Note: the PDK is modified. The flow below ran on IHP SG13G2 with a modified .lib file, in which the cells' delays, pin capacitances and power were randomly rescaled. The results are therefore not those of the original IHP SG13G2. The other PDK files (.lef, .gds, wire RC) are unchanged.

<file path="src/rtl/mux_4x1_5bit_pkg.sv">
// Shared constants for the 4:1 mux: select codes and the default data width.
package mux_4x1_5bit_pkg;

  localparam int unsigned DEFAULT_WIDTH = 5;

  localparam logic [1:0] SEL_IN0 = 2'b00;
  localparam logic [1:0] SEL_IN1 = 2'b01;
  localparam logic [1:0] SEL_IN2 = 2'b10;
  localparam logic [1:0] SEL_IN3 = 2'b11;

endpackage

</file>
<file path="src/rtl/mux_4x1_5bit_out_reg.sv">
// Output register for the mux: holds the selected data and select code, and
// flags a change of the held data at the last edge.
module mux_out_reg
  import mux_4x1_5bit_pkg::*;
#(
  parameter int unsigned      WIDTH     = DEFAULT_WIDTH,
  parameter logic [WIDTH-1:0] RESET_VAL = '0
) (
  input  logic             clk,
  input  logic             rst_n,
  input  logic [WIDTH-1:0] d_i,
  input  logic [1:0]       sel_i,
  output logic [WIDTH-1:0] out_q_o,
  output logic [1:0]       sel_q_o,
  output logic             out_chg_o
);

  logic [WIDTH-1:0] data_d, data_q;
  logic [1:0]       sel_d, sel_q;
  logic             chg_d, chg_q;

  // Change is judged on data value only, so re-selecting equal data from a
  // different input does not raise the flag.
  always_comb begin
    data_d = d_i;
    sel_d  = sel_i;
    chg_d  = (d_i != data_q);
  end

  always_ff @(posedge clk or negedge rst_n) begin
    if (!rst_n) begin
      data_q <= RESET_VAL;
      sel_q  <= SEL_IN0;
      chg_q  <= 1'b0;
    end else begin
      data_q <= data_d;
      sel_q  <= sel_d;
      chg_q  <= chg_d;
    end
  end

  assign out_q_o   = data_q;
  assign sel_q_o   = sel_q;
  assign out_chg_o = chg_q;

endmodule

</file>
<file path="src/rtl/mux_4x1_5bit.sv">
// 4:1 data mux with a combinational output and parity, plus a registered
// copy of the output, select code and a one-cycle change flag.
module mux_4x1_5bit
  import mux_4x1_5bit_pkg::*;
#(
  parameter int unsigned      WIDTH     = DEFAULT_WIDTH,
  parameter logic [WIDTH-1:0] RESET_VAL = '0
) (
  input  logic [WIDTH-1:0] in0,
  input  logic [WIDTH-1:0] in1,
  input  logic [WIDTH-1:0] in2,
  input  logic [WIDTH-1:0] in3,
  input  logic [1:0]       sel,
  output logic [WIDTH-1:0] out,
  input  logic             clk,
  input  logic             rst_n,
  output logic [WIDTH-1:0] out_q,
  output logic [1:0]       sel_q,
  output logic             out_chg,
  output logic             out_par
);

  // An unknown select must show up as X rather than silently picking in0.
  always_comb begin
    out = {WIDTH{1'bx}};
    case (sel)
      SEL_IN0: out = in0;
      SEL_IN1: out = in1;
      SEL_IN2: out = in2;
      SEL_IN3: out = in3;
      default: out = {WIDTH{1'bx}};
    endcase
  end

  assign out_par = ^out;

  mux_out_reg #(
    .WIDTH    (WIDTH),
    .RESET_VAL(RESET_VAL)
  ) u_out_reg (
    .clk      (clk),
    .rst_n    (rst_n),
    .d_i      (out),
    .sel_i    (sel),
    .out_q_o  (out_q),
    .sel_q_o  (sel_q),
    .out_chg_o(out_chg)
  );

endmodule

</file>
<file path="config.mk">
export PLATFORM = ihp-sg13g2
export DESIGN_NAME = mux_4x1_5bit
export DESIGN_NICKNAME = d
export VERILOG_FILES = /design/src/rtl/mux_4x1_5bit_pkg.sv /design/src/rtl/mux_4x1_5bit_out_reg.sv /design/src/rtl/mux_4x1_5bit.sv
export SDC_FILE = /design/constraint.sdc
export NUM_CORES = 1
export LEC_CHECK = 0
export BUFFER_PORTS_ARGS = -buffer_cell sg13g2_buf_4
export CORE_AREA = 25 25 88 91
export DETAILED_ROUTE_END_ITERATION = 6
export DIE_AREA = 0 0 113 116
export LIB_FILES = /design/modified/sg13g2_stdcell_typ_1p20V_25C.lib
export PLACE_DENSITY = 0.52
export REMOVE_ABC_BUFFERS = 1
export SLEW_MARGIN = 20
export SYNTH_ARGS = -nofsm -noshare
export SYNTH_HDL_FRONTEND = slang
export SYNTH_HIERARCHICAL = 1
export SYNTH_SLANG_ARGS = --single-unit
</file>
<file path="constraint.sdc">
create_clock -name clk -period 2.8 [get_ports clk]
set_clock_uncertainty 0.1 [all_clocks]
set_input_delay 0.56 -clock clk [delete_from_list [all_inputs] [get_ports clk]]
set_output_delay 0.56 -clock clk [all_outputs]
set_load 0.03 [all_outputs]
</file>
<file path="ihp-sg13g2_excerpts/config.mk">
# Excerpt of ihp-sg13g2/config.mk
# The design's config.mk overrides what is set with ?=.
export DONT_USE_CELLS += \
sg13g2_lgcp_1 \
sg13g2_sighold \
sg13g2_slgcp_1 \
sg13g2_dfrbp_2
export CORE_MARGIN ?= 17.5
export PLACE_DENSITY ?= 0.65
export MIN_ROUTING_LAYER    ?= Metal2
export MAX_ROUTING_LAYER    ?= Metal5
</file>
<file path="ihp-sg13g2_excerpts/tech.lef">
# Excerpt of ihp-sg13g2/lef/sg13g2_tech.lef
LAYER Metal2
  TYPE ROUTING ;
  DIRECTION VERTICAL ;
  PITCH 0.48 ;
  WIDTH 0.20 ;
END Metal2
LAYER Metal3
  TYPE ROUTING ;
  DIRECTION HORIZONTAL ;
  PITCH 0.42 ;
  WIDTH 0.20 ;
END Metal3
LAYER Metal4
  TYPE ROUTING ;
  DIRECTION VERTICAL ;
  PITCH 0.48 ;
  WIDTH 0.20 ;
END Metal4
LAYER Metal5
  TYPE ROUTING ;
  DIRECTION HORIZONTAL ;
  PITCH 0.42 ;
  WIDTH 0.20 ;
END Metal5
# Excerpt of ihp-sg13g2/lef/sg13g2_stdcell.lef
SITE CoreSite
  CLASS CORE ;
  SIZE 0.48 BY 3.78 ;
END CoreSite
</file>
<file path="ihp-sg13g2_excerpts/setRC.tcl">
# Excerpt of ihp-sg13g2/setRC.tcl
# Resistance in kohm and capacitance in pF, per um of wire. Final timing uses extracted values instead.
set_layer_rc -layer Metal2 -resistance 2.53519E-03 -capacitance 1.69121E-04
set_layer_rc -layer Metal3 -resistance 1.54329E-03 -capacitance 1.82832E-04
set_layer_rc -layer Metal4 -resistance 6.31424E-04 -capacitance 1.66454E-04
set_layer_rc -layer Metal5 -resistance 6.84051E-04 -capacitance 8.57431E-05
set_wire_rc -signal -resistance 2.07259E-03 -capacitance 1.73072E-04
set_wire_rc -clock -resistance 2.48603E-03 -capacitance 1.44812E-04
</file>
<file path="ihp-sg13g2_excerpts/modified/cells.lib">
/* modified .lib (not the original values) */
/* An excerpt, not the whole library; the values are the modified ones that the flow read. Cells:
   for some kinds of gate, the type with the most total area after synthesis of run 1. It also
   covers part of the worst setup path after layout of run 1. Some of that path's arcs have their
   delay table, with only the index points near the path's slews and loads. Of an arc's conditions,
   only those that set its delay on the path are kept. Further tables are examples, with their first
   few index points only. Everything else is left out. */
/* /design/modified/sg13g2_stdcell_typ_1p20V_25C.lib (modified) */
library (sg13g2_stdcell_typ_1p20V_25C) {
  delay_model : table_lookup;
  capacitive_load_unit (1,pf);
  leakage_power_unit : "1pW";
  time_unit : "1ns";
  voltage_unit : "1V";
  nom_voltage : 1.2;
  power_lut_template (POWER_7x7ds1) {
    variable_1 : input_transition_time;
    variable_2 : total_output_net_capacitance;
  }
  lu_table_template (TIMING_DELAY_7x7ds1) {
    variable_1 : input_net_transition;
    variable_2 : total_output_net_capacitance;
  }
  power_lut_template (passive_POWER_7x1ds1) {
    variable_1 : input_transition_time;
  }
  cell (sg13g2_buf_16) {
    area : 45.36;
    cell_leakage_power : 1052.9;
    pin (X) {
      direction : "output";
      function : "A";
    }
    pin (A) {
      direction : "input";
      capacitance : 0.0180729;
    }
  }
  cell (sg13g2_buf_4) {
    area : 14.5152;
    pin (X) {
      direction : "output";
      function : "A";
      timing () {
        related_pin : "A";
        timing_sense : positive_unate;
        timing_type : combinational;
        cell_rise (TIMING_DELAY_7x7ds1) {
          index_1 ("0.0186, 0.0966, 0.174");
          index_2 ("0.001, 0.0936, 0.156");
          values ( \
            "0.0963733, 0.199202, 0.259072", \
            "0.153084, 0.257521, 0.31708", \
            "0.193214, 0.301014, 0.360343" \
          );
        }
      }
    }
    pin (A) {
      direction : "input";
      capacitance : 0.00392428;
    }
  }
  cell (sg13g2_dfrbpq_1) {
    area : 48.9888;
    cell_leakage_power : 536.042;
    pin (Q) {
      direction : "output";
      function : "IQ";
      timing () {
        related_pin : "CLK";
        timing_sense : non_unate;
        timing_type : rising_edge;
        cell_rise (TIMING_DELAY_7x7ds1) {
          index_1 ("0.0186, 0.0966, 0.174");
          index_2 ("0.001, 0.0234, 0.039");
          values ( \
            "0.206332, 0.292454, 0.349631", \
            "0.255926, 0.342807, 0.400137", \
            "0.289809, 0.37653, 0.433846" \
          );
        }
      }
    }
    pin (CLK) {
      direction : "input";
      capacitance : 0.00265889;
      internal_power () {
        rise_power (passive_POWER_7x1ds1) {
          index_1 ("0.0186, 0.0966, 0.174");
          values ( \
            "0.0119305, 0.0115133, 0.0115419" \
          );
        }
      }
    }
    pin (D) {
      direction : "input";
      capacitance : 0.00136284;
    }
    pin (RESET_B) {
      direction : "input";
      capacitance : 0.00488319;
    }
    ff (IQ,IQN) {
      clear : "RESET_B'";
      clocked_on : "CLK";
      next_state : "D";
    }
  }
  cell (sg13g2_mux4_1) {
    area : 38.1024;
    cell_leakage_power : 385.929;
    pin (X) {
      direction : "output";
      function : "(A0*(!S0*!S1))+(A1*(S0*!S1))+(A2*(!S0*S1))+(A3*(S0*S1))";
      timing () {
        related_pin : "S0";
        timing_sense : negative_unate;
        timing_type : combinational;
        when : "(A2 * !A3 * S1)";
        cell_fall (TIMING_DELAY_7x7ds1) {
          index_1 ("0.0186, 0.0966, 0.174, 0.3294");
          index_2 ("0.001, 0.0234, 0.039");
          values ( \
            "0.218215, 0.308872, 0.353926", \
            "0.262559, 0.353059, 0.398233", \
            "0.290847, 0.381248, 0.425932", \
            "0.33247, 0.422657, 0.467159" \
          );
        }
      }
      internal_power () {
        related_pin : "S1";
        rise_power (POWER_7x7ds1) {
          index_1 ("0.0186, 0.0966, 0.174");
          index_2 ("0.001, 0.0234, 0.039");
          values ( \
            "0.00721338, 0.0075036, 0.00754793", \
            "0.00749797, 0.0078495, 0.00787259", \
            "0.00776177, 0.00802764, 0.00809748" \
          );
        }
      }
    }
    pin (A0) {
      direction : "input";
      capacitance : 0.00375624;
    }
    pin (A1) {
      direction : "input";
      capacitance : 0.00372565;
    }
    pin (A2) {
      direction : "input";
      capacitance : 0.00375442;
    }
    pin (A3) {
      direction : "input";
      capacitance : 0.00383779;
    }
    pin (S0) {
      direction : "input";
      capacitance : 0.0111359;
    }
    pin (S1) {
      direction : "input";
      capacitance : 0.00677437;
    }
  }
  cell (sg13g2_nand3_1) {
    area : 9.072;
    cell_leakage_power : 125.546;
    pin (Y) {
      direction : "output";
      function : "!(A*B*C)";
      timing () {
        related_pin : "A";
        timing_sense : negative_unate;
        timing_type : combinational;
        cell_rise (TIMING_DELAY_7x7ds1) {
          index_1 ("0.0186, 0.0966, 0.174");
          index_2 ("0.001, 0.0234, 0.039");
          values ( \
            "0.0258748, 0.0902811, 0.133952", \
            "0.0497871, 0.133692, 0.178767", \
            "0.0616529, 0.168188, 0.218458" \
          );
        }
      }
    }
    pin (A) {
      direction : "input";
      capacitance : 0.00302376;
    }
    pin (B) {
      direction : "input";
      capacitance : 0.00315996;
    }
    pin (C) {
      direction : "input";
      capacitance : 0.00312813;
    }
  }
  cell (sg13g2_nor3_1) {
    area : 9.072;
    cell_leakage_power : 118.855;
    pin (Y) {
      direction : "output";
      function : "!(A+B+C)";
      timing () {
        related_pin : "A";
        timing_sense : negative_unate;
        timing_type : combinational;
        cell_rise (TIMING_DELAY_7x7ds1) {
          index_1 ("0.0186, 0.0966, 0.174");
          index_2 ("0.001, 0.0234");
          values ( \
            "0.0882816, 0.316942", \
            "0.117691, 0.348432", \
            "0.135552, 0.373385" \
          );
        }
      }
    }
    pin (A) {
      direction : "input";
      capacitance : 0.00436592;
    }
    pin (B) {
      direction : "input";
      capacitance : 0.00438228;
    }
    pin (C) {
      direction : "input";
      capacitance : 0.0042032;
    }
  }
  cell (sg13g2_xnor2_1) {
    area : 14.5152;
    cell_leakage_power : 198.662;
    pin (Y) {
      direction : "output";
      function : "!(A^B)";
      timing () {
        related_pin : "A";
        timing_sense : positive_unate;
        timing_type : combinational;
        when : "B";
        cell_rise (TIMING_DELAY_7x7ds1) {
          index_1 ("0.0966, 0.174");
          index_2 ("0.001, 0.0234");
          values ( \
            "0.128848, 0.214363", \
            "0.15513, 0.242022" \
          );
        }
      }
      timing () {
        related_pin : "A";
        timing_sense : non_unate;
        timing_type : combinational;
        cell_rise (TIMING_DELAY_7x7ds1) {
          index_1 ("0.0966, 0.174, 0.3294");
          index_2 ("0.001, 0.0234");
          values ( \
            "0.101603, 0.271043", \
            "0.122819, 0.305495", \
            "0.151131, 0.366435" \
          );
        }
      }
      timing () {
        related_pin : "B";
        timing_sense : positive_unate;
        timing_type : combinational;
        when : "A";
        cell_rise (TIMING_DELAY_7x7ds1) {
          index_1 ("0.0186, 0.0966, 0.174, 0.3294");
          index_2 ("0.001, 0.0234");
          values ( \
            "0.0844092, 0.167271", \
            "0.12441, 0.209141", \
            "0.150882, 0.236721", \
            "0.188273, 0.277208" \
          );
        }
      }
      internal_power () {
        related_pin : "B";
        rise_power (POWER_7x7ds1) {
          index_1 ("0.0186, 0.0966");
          index_2 ("0.001, 0.0234");
          values ( \
            "0.00707965, 0.00705022", \
            "0.00677955, 0.00691986" \
          );
        }
      }
    }
    pin (A) {
      direction : "input";
      capacitance : 0.00573423;
    }
    pin (B) {
      direction : "input";
      capacitance : 0.00519008;
    }
  }
}
</file>
The following results are with the modified .lib, not the original.
Word-level counts from Yosys, hierarchy flattened
Cells that the tools add are included.

storage, ports and cells
  bits in registers = 8
  output and inout port bits = 14

cells by class
  equal/unequal tests = 4
  multiplexer cells = 1
  reduce and logical (&&, ||, !) cells = 2

operators with widths
  operator                                                          count
  5-bit case mux with 4 select lines                                1
  5-bit != test                                                     1
  5-bit parity                                                      1
  2-bit == test (second input constant)                             2
  2-bit by 1-bit == test with 1-bit output (second input constant)  1
  2-bit zero test                                                   1

Logic depth before layout (Yosys ltp)
Gate-level depths: netlist of run 1.

  depth after elaboration = 3
  mapped depth = 5
  mapped depth without buffers = 4

Modules after synthesis
Netlist of run 1, hierarchy kept.

by module, submodules not included
  module        times used  cells an instance  area each (µm²)  seq. area each (µm²)
  mux_out_reg   1           15                 482.6            391.9
  mux_4x1_5bit  1           11                 317.5            0.0

Worst setup path before layout of run 1
OpenSTA, ideal clock, no wires.

  path kind = input-to-output
  from = in sel[1]
  to = out out_par
  arrival time = 1.668 ns
  data required time = 2.140 ns
  setup slack = 0.472 ns
  cell stages on the path = 5
  path buffers = 1
  path through = buf_8 mux4_1 xnor2_1 xnor2_1 xnor2_1

on the way
  cells in the longest elaborated chain, start to end = 3

ends and longest elaborated chain
  what                                    line                RTL
  start: declaration                      mux_4x1_5bit.sv:13  input logic [1:0] sel,
  2-bit == test (tied with other cells)   mux_4x1_5bit.sv:26  case (sel)
  5-bit case mux with 4 select lines (*)  mux_4x1_5bit.sv:26
  named net out[4]                        mux_4x1_5bit.sv:14  output logic [WIDTH-1:0] out,
  5-bit parity (*)                        mux_4x1_5bit.sv:35  assign out_par = ^out;
  end: declaration                        mux_4x1_5bit.sv:20  output logic out_par

Mark *: on every way through the listed nets, which the timed path passes. The rest lies on a longest branch.

Worst setup path after layout of run 1
  from = in sel[0]
  to = out out_par

on the way
  cells in the longest elaborated chain, start to end = 3

ends and longest elaborated chain
  what                                    line
  2-bit == test (tied with other cells)   mux_4x1_5bit.sv:26
  5-bit case mux with 4 select lines (*)  mux_4x1_5bit.sv:26
  5-bit parity (*)                        mux_4x1_5bit.sv:35

Mark *: on every way between the ends. The rest lies on a longest branch, timed or not.

The excerpt's cells in the synthesized netlist of run 1
instances and area
  library cell     count  total area (µm²)
  dfrbpq_1         8      391.9
  mux4_1           5      190.5
  xnor2_1          6      87.1
  buf_16           1      45.4
  nand3_1          1      9.1
  nor3_1           1      9.1
  other types (2)  4      67.1
  total            26     800.2

Cell delays on the worst setup path of the routed design of run 1
Loads are pin plus wire capacitance. Wire resistance can move a delay away from a plain table lookup.

start of the path
  path kind = input-to-output
  input arrival = 0.5600 ns

arcs
  library cell  arc    edge in and out  input wire delay (ns)  slew at the input (ns)  fanout  load (pF)  cell delay (ns)  output arrival (ns)
  buf_4         A->X   rise->rise       0.0001                 0.0002                  6       0.0735     0.1627           0.7227
  mux4_1        S0->X  rise->fall       0.0006                 0.1184                  4       0.0205     0.3493           1.0727
  xnor2_1       A->Y   fall->rise       0.0001                 0.1074                  1       0.0077     0.1554           1.2282
  xnor2_1       A->Y   rise->rise       0.0001                 0.1274                  1       0.0062     0.1591           1.3873
  xnor2_1       B->Y   rise->rise       0.0001                 0.1136                  1       0.0058     0.1486           1.5359
  buf_4         A->X   rise->rise       0.0001                 0.1108                  1       0.0353     0.1990           1.7350

at the end point
  arrival time = 1.7357 ns
  data required time = 2.1400 ns
  setup slack = 0.4043 ns

The following results are with the modified .lib, not the original.
==> results of run 1 <==
sequential cells by signal, indices dropped and copies added, names as in the netlist:
| signal | flops |
|---|---|
| u_out_reg/out_chg_o | 1 |
| u_out_reg/out_q_o | 5 |
| u_out_reg/sel_q_o | 2 |
synthesized netlist by cell type (all sizes together):
cell,instances
buf,2
dfrbpq,8
mux4,5
nand3,1
nor3,1
xnor2,6
xor2,3
power by group:
group,switching [uW],internal [uW],total (uW)
clock,23.1,27.2,50.4
combinational,50.6,65.1,116
sequential,3.57,172,176
total,77.2,265,342
stage by stage:
| step | instance area (um2) | setup slack, ns |
|---|---|---|
| CTS | 1300 | 0.387 |
| detailed placement | 1270 | 0.394 |
| global placement | 1270 | 0.407 |
| finish | 1300 | 0.404 |
| floorplan | 731 | 0.576 |
| global route | 1300 | 0.330 |
worst min path at each step:
stage                         start                  end  depth (start not counted)
2_1_floorplan  u_out_reg/out_q_o[0]  u_out_reg/out_chg_o                          2
3_3_place_gp   u_out_reg/out_q_o[4]  u_out_reg/out_chg_o                          2
3_5_place_dp   u_out_reg/out_q_o[0]  u_out_reg/out_chg_o                          2
4_1_cts        u_out_reg/out_q_o[0]  u_out_reg/out_chg_o                          2
5_1_grt        u_out_reg/out_q_o[4]  u_out_reg/out_chg_o                          2
6_report       u_out_reg/out_q_o[0]  u_out_reg/out_chg_o                          2
layer usage:
layer,wire [um],GRT usage,share of wire,vias up
Metal1,-,-,-,182
Metal2,776,0.0415,0.31,160
Metal3,1750,0.0677,0.69,2
Metal4,2,0,0.00079,0
Metal5,0,0,0,-
cells by family (layout without fill, tap and decap cells):
family	count (synthesis)	after routing	share of synthesized area
and+or+nand+nor	2	2	0.0227
DFF	8	8	0.490
buffers and inverters	2	40	0.0862
muxes	5	5	0.238
xor gates and xnor gates	9	9	0.163
worst max-delay path, cell delays in order:
cell and delay (ns):
buf_4 0.16, mux4_1 0.35, xnor2_1 0.16, xnor2_1 0.16
xnor2_1 0.15, buf_4 0.20
area by class of cell:
cell class,instances,area share
clock buffers,3,0.0210
multi-input cells,16,0.262
flip-flops and latches,8,0.303
repair buffers,37,0.415
==> impl_metrics.py, run 1 <==
metrics = {
    "status": {
        "outcome": "complete, no violations",
    },
    "timing": {
        "maxSlewHeadroom": 0.945,
        "worstMarginPinSlew_ns": 0.139,
        "holdWs_ns": 0.366,
        "max_freq_mhz": 417,
        "drv_fanout": 0,
        "tns_ns": 0,
        "fin_crit_ns": 2.40,
        "setup-violations-final": 0,
        "finalHoldViolCount": 0,
        "slew_violations": 0,
        "rsz0062_at_grt": "no",
        "min_period_over_period": 0.856,
    },
    "global_routing": {
        "grt_pass1_vias": 442,
        "grt_pass1_wl_um": 3680,
        "grt_use_total": 0.0282,
        "grt_max_degree": 9,
        "antenna_found_initial": 0,
        "grt-ovfl-total": 0,
    },
    "drt": {
        "drc": 0,
        "drt_iter0_drc": 16,
        "wl_per_cell_um": 39.4,
        "firstDrtPassIters": 2,
        "num_vias": 344,
        "viasPerCell": 5.38,
        "routed_wl_um": 2520,
        "postRouteAntennaNets": 0,
    },
    "clock_network": {
        "cts_max_path_buffers": 2,
        "clk_pin_slew_ns": 0.06,
        "htreeDepth": 1,
        "hold_buffers": 0,
        "postCtsSetupBuffers": 0,
        "cts-root-buf": "buf_2",
        "postCtsResizedCells": 0,
        "cts_buffers": 3,
        "cts_tree": "done",
        "clock_latency_ns": 0.21,
        "numClockSinks": 8,
    },
    "cells_and_area": {
        "drive_gt1_frac": 0.625,
        "multi_input_area_um2": 339,
        "diodes": 0,
        "syn_to_final_growth_pct": 61.9,
        "final_cell_count_no_fill": 64,
        "seqCellArea_um2": 392,
        "utilization": 0.323,
        "final_common_cell": "buf_4",
        "final_cell_mix": "buf_4, dfrbpq_1, xnor2_1, mux4_1",
        "fillCellCount": 262,
        "fin_nets": 90,
    },
    "power": {
        "vdd_ir_drop_max_mv": 3.33,
        "leakage_uw": 0.160,
        "power_density_nw_per_um2": 264,
        "power_uw": 342,
    },
    "floorplan": {
        "tap-cell-count": 0,
        "die_y_um": 116,
        "row_count": 17,
        "initial_core_util": 0.200,
        "die_area_um2": 13100,
        "boundaryPins": 38,
        "die-width_um": 113,
        "core_area_um2": 4010,
    },
    "critical_path": {
        "ff2ff_path_depth": 3,
        "cp.required_ns": 2.14,
        "worst-setup-path-type": "primary input to output pin",
        "start_kind": "primary input",
        "endpoint": "out_par",
        "rrSetupSlack_ns": 1.90,
        "worstPathMaxFanout": 6,
        "cp.arrival_ns": 1.74,
        "crit_start": "sel[0]",
        "endpoint_kind": "output pin",
        "rr_startpoint": "u_out_reg/out_q_o[2]",
        "worstReg2RegEnd": "u_out_reg/out_chg_o",
    },
    "synthesis": {
        "ys_seq_area_frac": 0.490,
        "yosysUniqueCellTypes": 8,
        "yosys_warnings": 4,
        "syn-cell-area_um2": 800,
        "synth_seq_cells": 8,
        "synth_area_leaders": "dfrbpq_1, mux4_1, xnor2_1",
        "synth_area_per_cell_um2": 30.8,
        "yosysTopAreaCell": "dfrbpq_1",
        "yosysTopAreaCellShare": 0.490,
        "syn_inst": 26,
    },
    "hold_path": {
        "min_path_type": "flop to flop",
    },
    "placement": {
        "placedCellCount": 61,
        "gp_congestion": 0.592,
        "numPortBuffers": 37,
    },
    "run": {
        "maxCapViolCount": 0,
    },
}
No activity file was read; power rests on OpenSTA's default activity.
==> run 2: changes to the inputs <==
- GPL_TIMING_DRIVEN: not set -> 0
- PLACE_DENSITY: 0.52 -> 0.5
- TNS_END_PERCENT: not set -> 20
The following results are with the modified .lib, not the original.
==> impl_metrics.py, run 2 (same netlist as run 1, synthesis figures left out) <==
metrics = {
    "cells_and_area": {
        "drive_gt1_frac": 0.625,
        "fin_nets": 90,
        "utilization": 0.323,
        "final_common_cell": "buf_4",
        "syn_to_final_growth_pct": 61.9,
        "final_cell_mix": "buf_4, dfrbpq_1, xnor2_1, mux4_1",
        "fillCellCount": 256,
        "diodes": 0,
        "largest_reg_flops": 5,
    },
    "clock_network": {
        "postCtsSetupBuffers": 0,
        "cts-root-buf": "buf_2",
        "htreeDepth": 1,
        "postCtsResizedCells": 0,
        "clock_latency_ns": 0.22,
        "numClockSinks": 8,
        "cts_max_path_buffers": 2,
        "cts_buffers": 3,
        "hold_buffers": 0,
        "cts_tree": "done",
        "clk_pin_slew_ns": 0.07,
    },
    "floorplan": {
        "die_y_um": 116,
        "die-width_um": 113,
        "tap-cell-count": 0,
        "core_area_um2": 4010,
        "initial_core_util": 0.200,
        "die_area_um2": 13100,
        "boundaryPins": 38,
        "row_count": 17,
    },
    "drt": {
        "wl_per_cell_um": 37.7,
        "wl_metal2_um": 690,
        "firstDrtPassIters": 4,
        "wl_metal4_um": 1,
        "postRouteAntennaNets": 0,
        "highest_layer": "Metal4",
        "num_vias": 325,
        "viasPerCell": 5.08,
        "drc": 0,
        "wl_metal3_um": 1720,
        "drt_iter0_drc": 40,
        "routed_wl_um": 2420,
    },
    "global_routing": {
        "grt_max_degree": 9,
        "grt_pass1_vias": 417,
        "grt-ovfl-total": 0,
        "antenna_found_initial": 0,
        "grt_use_total": 0.0275,
        "grt_pass1_wl_um": 3520,
    },
    "critical_path": {
        "worstPathMaxFanout": 6,
        "rr_startpoint": "u_out_reg/out_q_o[1]",
        "cp_cell_sequence": "buf_4 > mux4_1 > xnor2_1 > xnor2_1 > xnor2_1 > buf_4",
        "crit_slowest_cell": "mux4_1",
        "crit_start": "sel[0]",
        "cpPeakStageDelay_ns": 0.36,
        "endpoint_kind": "output pin",
        "cpMostUsedCell": "xnor2_1",
        "cp_top_family": "XOR/XNOR gates",
        "start_kind": "primary input",
        "worst-setup-path-type": "primary input to output pin",
        "worst-path-buf-inv": 2,
        "cp.required_ns": 2.14,
        "cp.arrival_ns": 1.75,
    },
    "placement": {
        "numPortBuffers": 37,
        "gp_congestion": 0.567,
    },
    "timing": {
        "min_period_over_period": 0.859,
        "drv_fanout": 0,
        "worstMarginPinSlew_ns": 0.147,
        "setup-violations-final": 0,
        "fin_crit_ns": 2.41,
        "rsz0062_at_grt": "no",
        "slew_violations": 0,
        "maxSlewHeadroom": 0.941,
        "finalHoldViolCount": 0,
        "max_freq_mhz": 416,
        "tns_ns": 0,
    },
    "power": {
        "power_density_nw_per_um2": 265,
        "leakage_uw": 0.161,
        "vdd_ir_drop_max_mv": 0.833,
        "power_uw": 343,
    },
    "hold_path": {
        "hp-start": "u_out_reg/out_q_o[0]",
        "min_path_type": "flop to flop",
    },
    "run": {
        "maxCapViolCount": 0,
    },
    "status": {
        "outcome": "complete, no violations",
    },
}
run 2: area by class of cell:
class                           count  area, um2  share of cell area
Sequential cell                     8        392               0.303
Clock buffer                        3       27.2              0.0210
Timing Repair Buffer               37        537               0.415
Multi-Input combinational cell     16        339               0.262
run 2: path summary, 6_finish.rpt:
path                                         to  cells after the start  slack, ns
setup / recovery                        out_par                      6       0.39
hold / removal              u_out_reg/out_chg_o                      2       0.37
setup reg to reg            u_out_reg/out_chg_o                      3       1.89
hold reg to reg             u_out_reg/out_chg_o                      2       0.37
max in group asynchronous  u_out_reg/out_q_o[2]                      1       2.03
min in group asynchronous  u_out_reg/out_q_o[1]                      1       0.53
run 2: per-stage QoR:
step                      std cells  worst slack [ns]  area (um2)  hold slack [ns]
after floorplan                  24             0.576         731            0.432
after global placement           61             0.382        1270            0.335
after detailed placement         61             0.377        1270            0.340
after CTS                        64             0.370        1300            0.374
after global routing             64             0.313        1300            0.401
final                            64             0.395        1300            0.371
run 2: per-layer routing:
| metal | up-vias | GRT usage |
|---|---|---|
| Metal1 | 184 | - |
| Metal2 | 139 | 0.0394 |
| Metal3 | 2 | 0.0669 |
| Metal4 | 0 | 0 |
| Metal5 | - | 0 |
run 2: report_power, final:
group	internal, uW	switching (uW)
Clock	27.2	23.6
Combinational	65.1	51.0
Sequential	172	3.53
run 2: worst reg2reg max path, stage by stage, from the launching register on:
cell      delay [ns]
dfrbpq_1        0.27
xor2_1          0.13
nor3_1          0.17
nand3_1         0.09
==> run 3: changes to the inputs <==
- CORE_AREA: 25 25 88 91 -> 30 30 93 96
- DIE_AREA: 0 0 113 116 -> 0 0 123 126
The following results are with the modified .lib, not the original.
==> impl_metrics.py, run 3 (same netlist as run 1, synthesis figures left out) <==
metrics = {
    "cells_and_area": {
        "drive_gt1_frac": 0.625,
        "final_cell_count_no_fill": 64,
        "final_cell_mix": "buf_4, dfrbpq_1, xnor2_1, mux4_1",
        "utilization": 0.323,
        "syn_to_final_growth_pct": 61.9,
        "fillCellCount": 257,
        "largest_reg_flops": 5,
        "final_common_cell": "buf_4",
        "fin_nets": 90,
        "diodes": 0,
    },
    "global_routing": {
        "grt_pass1_wl_um": 3700,
        "grt_pass1_vias": 395,
        "antenna_found_initial": 0,
        "grt-ovfl-total": 0,
        "grt_use_total": 0.0245,
        "grt_max_degree": 9,
    },
    "floorplan": {
        "die_y_um": 126,
        "die-width_um": 123,
        "boundaryPins": 38,
        "row_count": 17,
        "die_area_um2": 15500,
        "initial_core_util": 0.200,
        "core_area_um2": 4010,
        "tap-cell-count": 0,
    },
    "critical_path": {
        "cp.required_ns": 2.14,
        "worstPathMaxFanout": 6,
        "cpPeakStageDelay_ns": 0.36,
        "rrSetupSlack_ns": 1.88,
        "crit_start": "sel[0]",
        "cp_cell_sequence": "buf_4 > mux4_1 > xnor2_1 > xnor2_1 > xnor2_1 > buf_4",
        "endpoint_kind": "output pin",
        "ff2ff_path_depth": 3,
        "cpMostUsedCell": "xnor2_1",
        "worstReg2RegEnd": "u_out_reg/out_chg_o",
        "cp.arrival_ns": 1.75,
        "start_kind": "primary input",
        "rr_startpoint": "u_out_reg/out_q_o[2]",
        "crit_slowest_cell": "mux4_1",
        "worst-setup-path-type": "primary input to output pin",
    },
    "power": {
        "leakage_uw": 0.161,
        "vdd_ir_drop_max_mv": 1.39,
        "power_uw": 343,
        "power_density_nw_per_um2": 265,
    },
    "clock_network": {
        "postCtsSetupBuffers": 0,
        "cts_buffers": 3,
        "hold_buffers": 0,
        "cts_max_path_buffers": 2,
        "postCtsResizedCells": 0,
        "numClockSinks": 8,
        "cts_tree": "done",
        "clock_latency_ns": 0.22,
        "htreeDepth": 1,
        "cts-root-buf": "buf_2",
        "clk_pin_slew_ns": 0.06,
    },
    "timing": {
        "holdWs_ns": 0.368,
        "slew_violations": 0,
        "finalHoldViolCount": 0,
        "rsz0062_at_grt": "no",
        "tns_ns": 0,
        "max_freq_mhz": 415,
        "fin_crit_ns": 2.41,
        "min_period_over_period": 0.861,
        "worstMarginPinSlew_ns": 0.143,
        "drv_fanout": 0,
        "maxSlewHeadroom": 0.943,
        "setup-violations-final": 0,
    },
    "hold_path": {
        "hold_depth": 2,
        "hp-start": "u_out_reg/out_q_o[4]",
        "min_path_type": "flop to flop",
        "holdPathEnd": "u_out_reg/out_chg_o",
    },
    "drt": {
        "drt_iter0_drc": 2,
        "num_vias": 320,
        "drc": 0,
        "viasPerCell": 5.00,
        "firstDrtPassIters": 2,
        "routed_wl_um": 2600,
        "wl_per_cell_um": 40.6,
        "postRouteAntennaNets": 0,
    },
    "placement": {
        "placedCellCount": 61,
        "numPortBuffers": 37,
        "gp_congestion": 0.593,
    },
    "run": {
        "maxCapViolCount": 0,
    },
    "status": {
        "outcome": "complete, no violations",
    },
}
## run 3: per-stage QoR
| stage | setup slack [ns] | cell area [um2] |
|---|---|---|
| 2_1_floorplan | 0.576 | 731 |
| 3_3_place_gp | 0.378 | 1270 |
| 3_5_place_dp | 0.373 | 1270 |
| 4_1_cts | 0.366 | 1300 |
| 5_1_grt | 0.325 | 1300 |
| 6_report | 0.389 | 1300 |
## run 3: power by group
part / total, uW / internal [uW] / switching, uW
combinational: 117 / 65.1 / 51.4
sequential: 176 / 172 / 3.61
clock: 50.5 / 27.2 / 23.2
total: 343 / 265 / 78.2
## run 3: cell type report
type                    count  area [um2]  area share
clock buffers               3        27.2      0.0210
flip-flops and latches      8         392       0.303
multi-input cells          16         339       0.262
repair buffers             37         537       0.415
## run 3: worst max path at each step
stage                         end
after CTS                 out_par
after global routing      out_par
after floorplan           out_par
final                     out_par
after global placement    out_par
after detailed placement  out_par
## run 3: worst max-delay path, delay by kind of cell
family | cells | cell delay (ns)
multiplexers | 1 | 0.36
buffers and inverters | 2 | 0.36
XOR/XNOR | 3 | 0.47
## run 3: metal layers
metal   wire length (um)  vias to the layer above  GRT usage
Metal5                 0                        -          0
Metal4                 0                        0          0
Metal1                 -                      185          -
Metal2               690                      135     0.0320
Metal3              1910                        0     0.0615
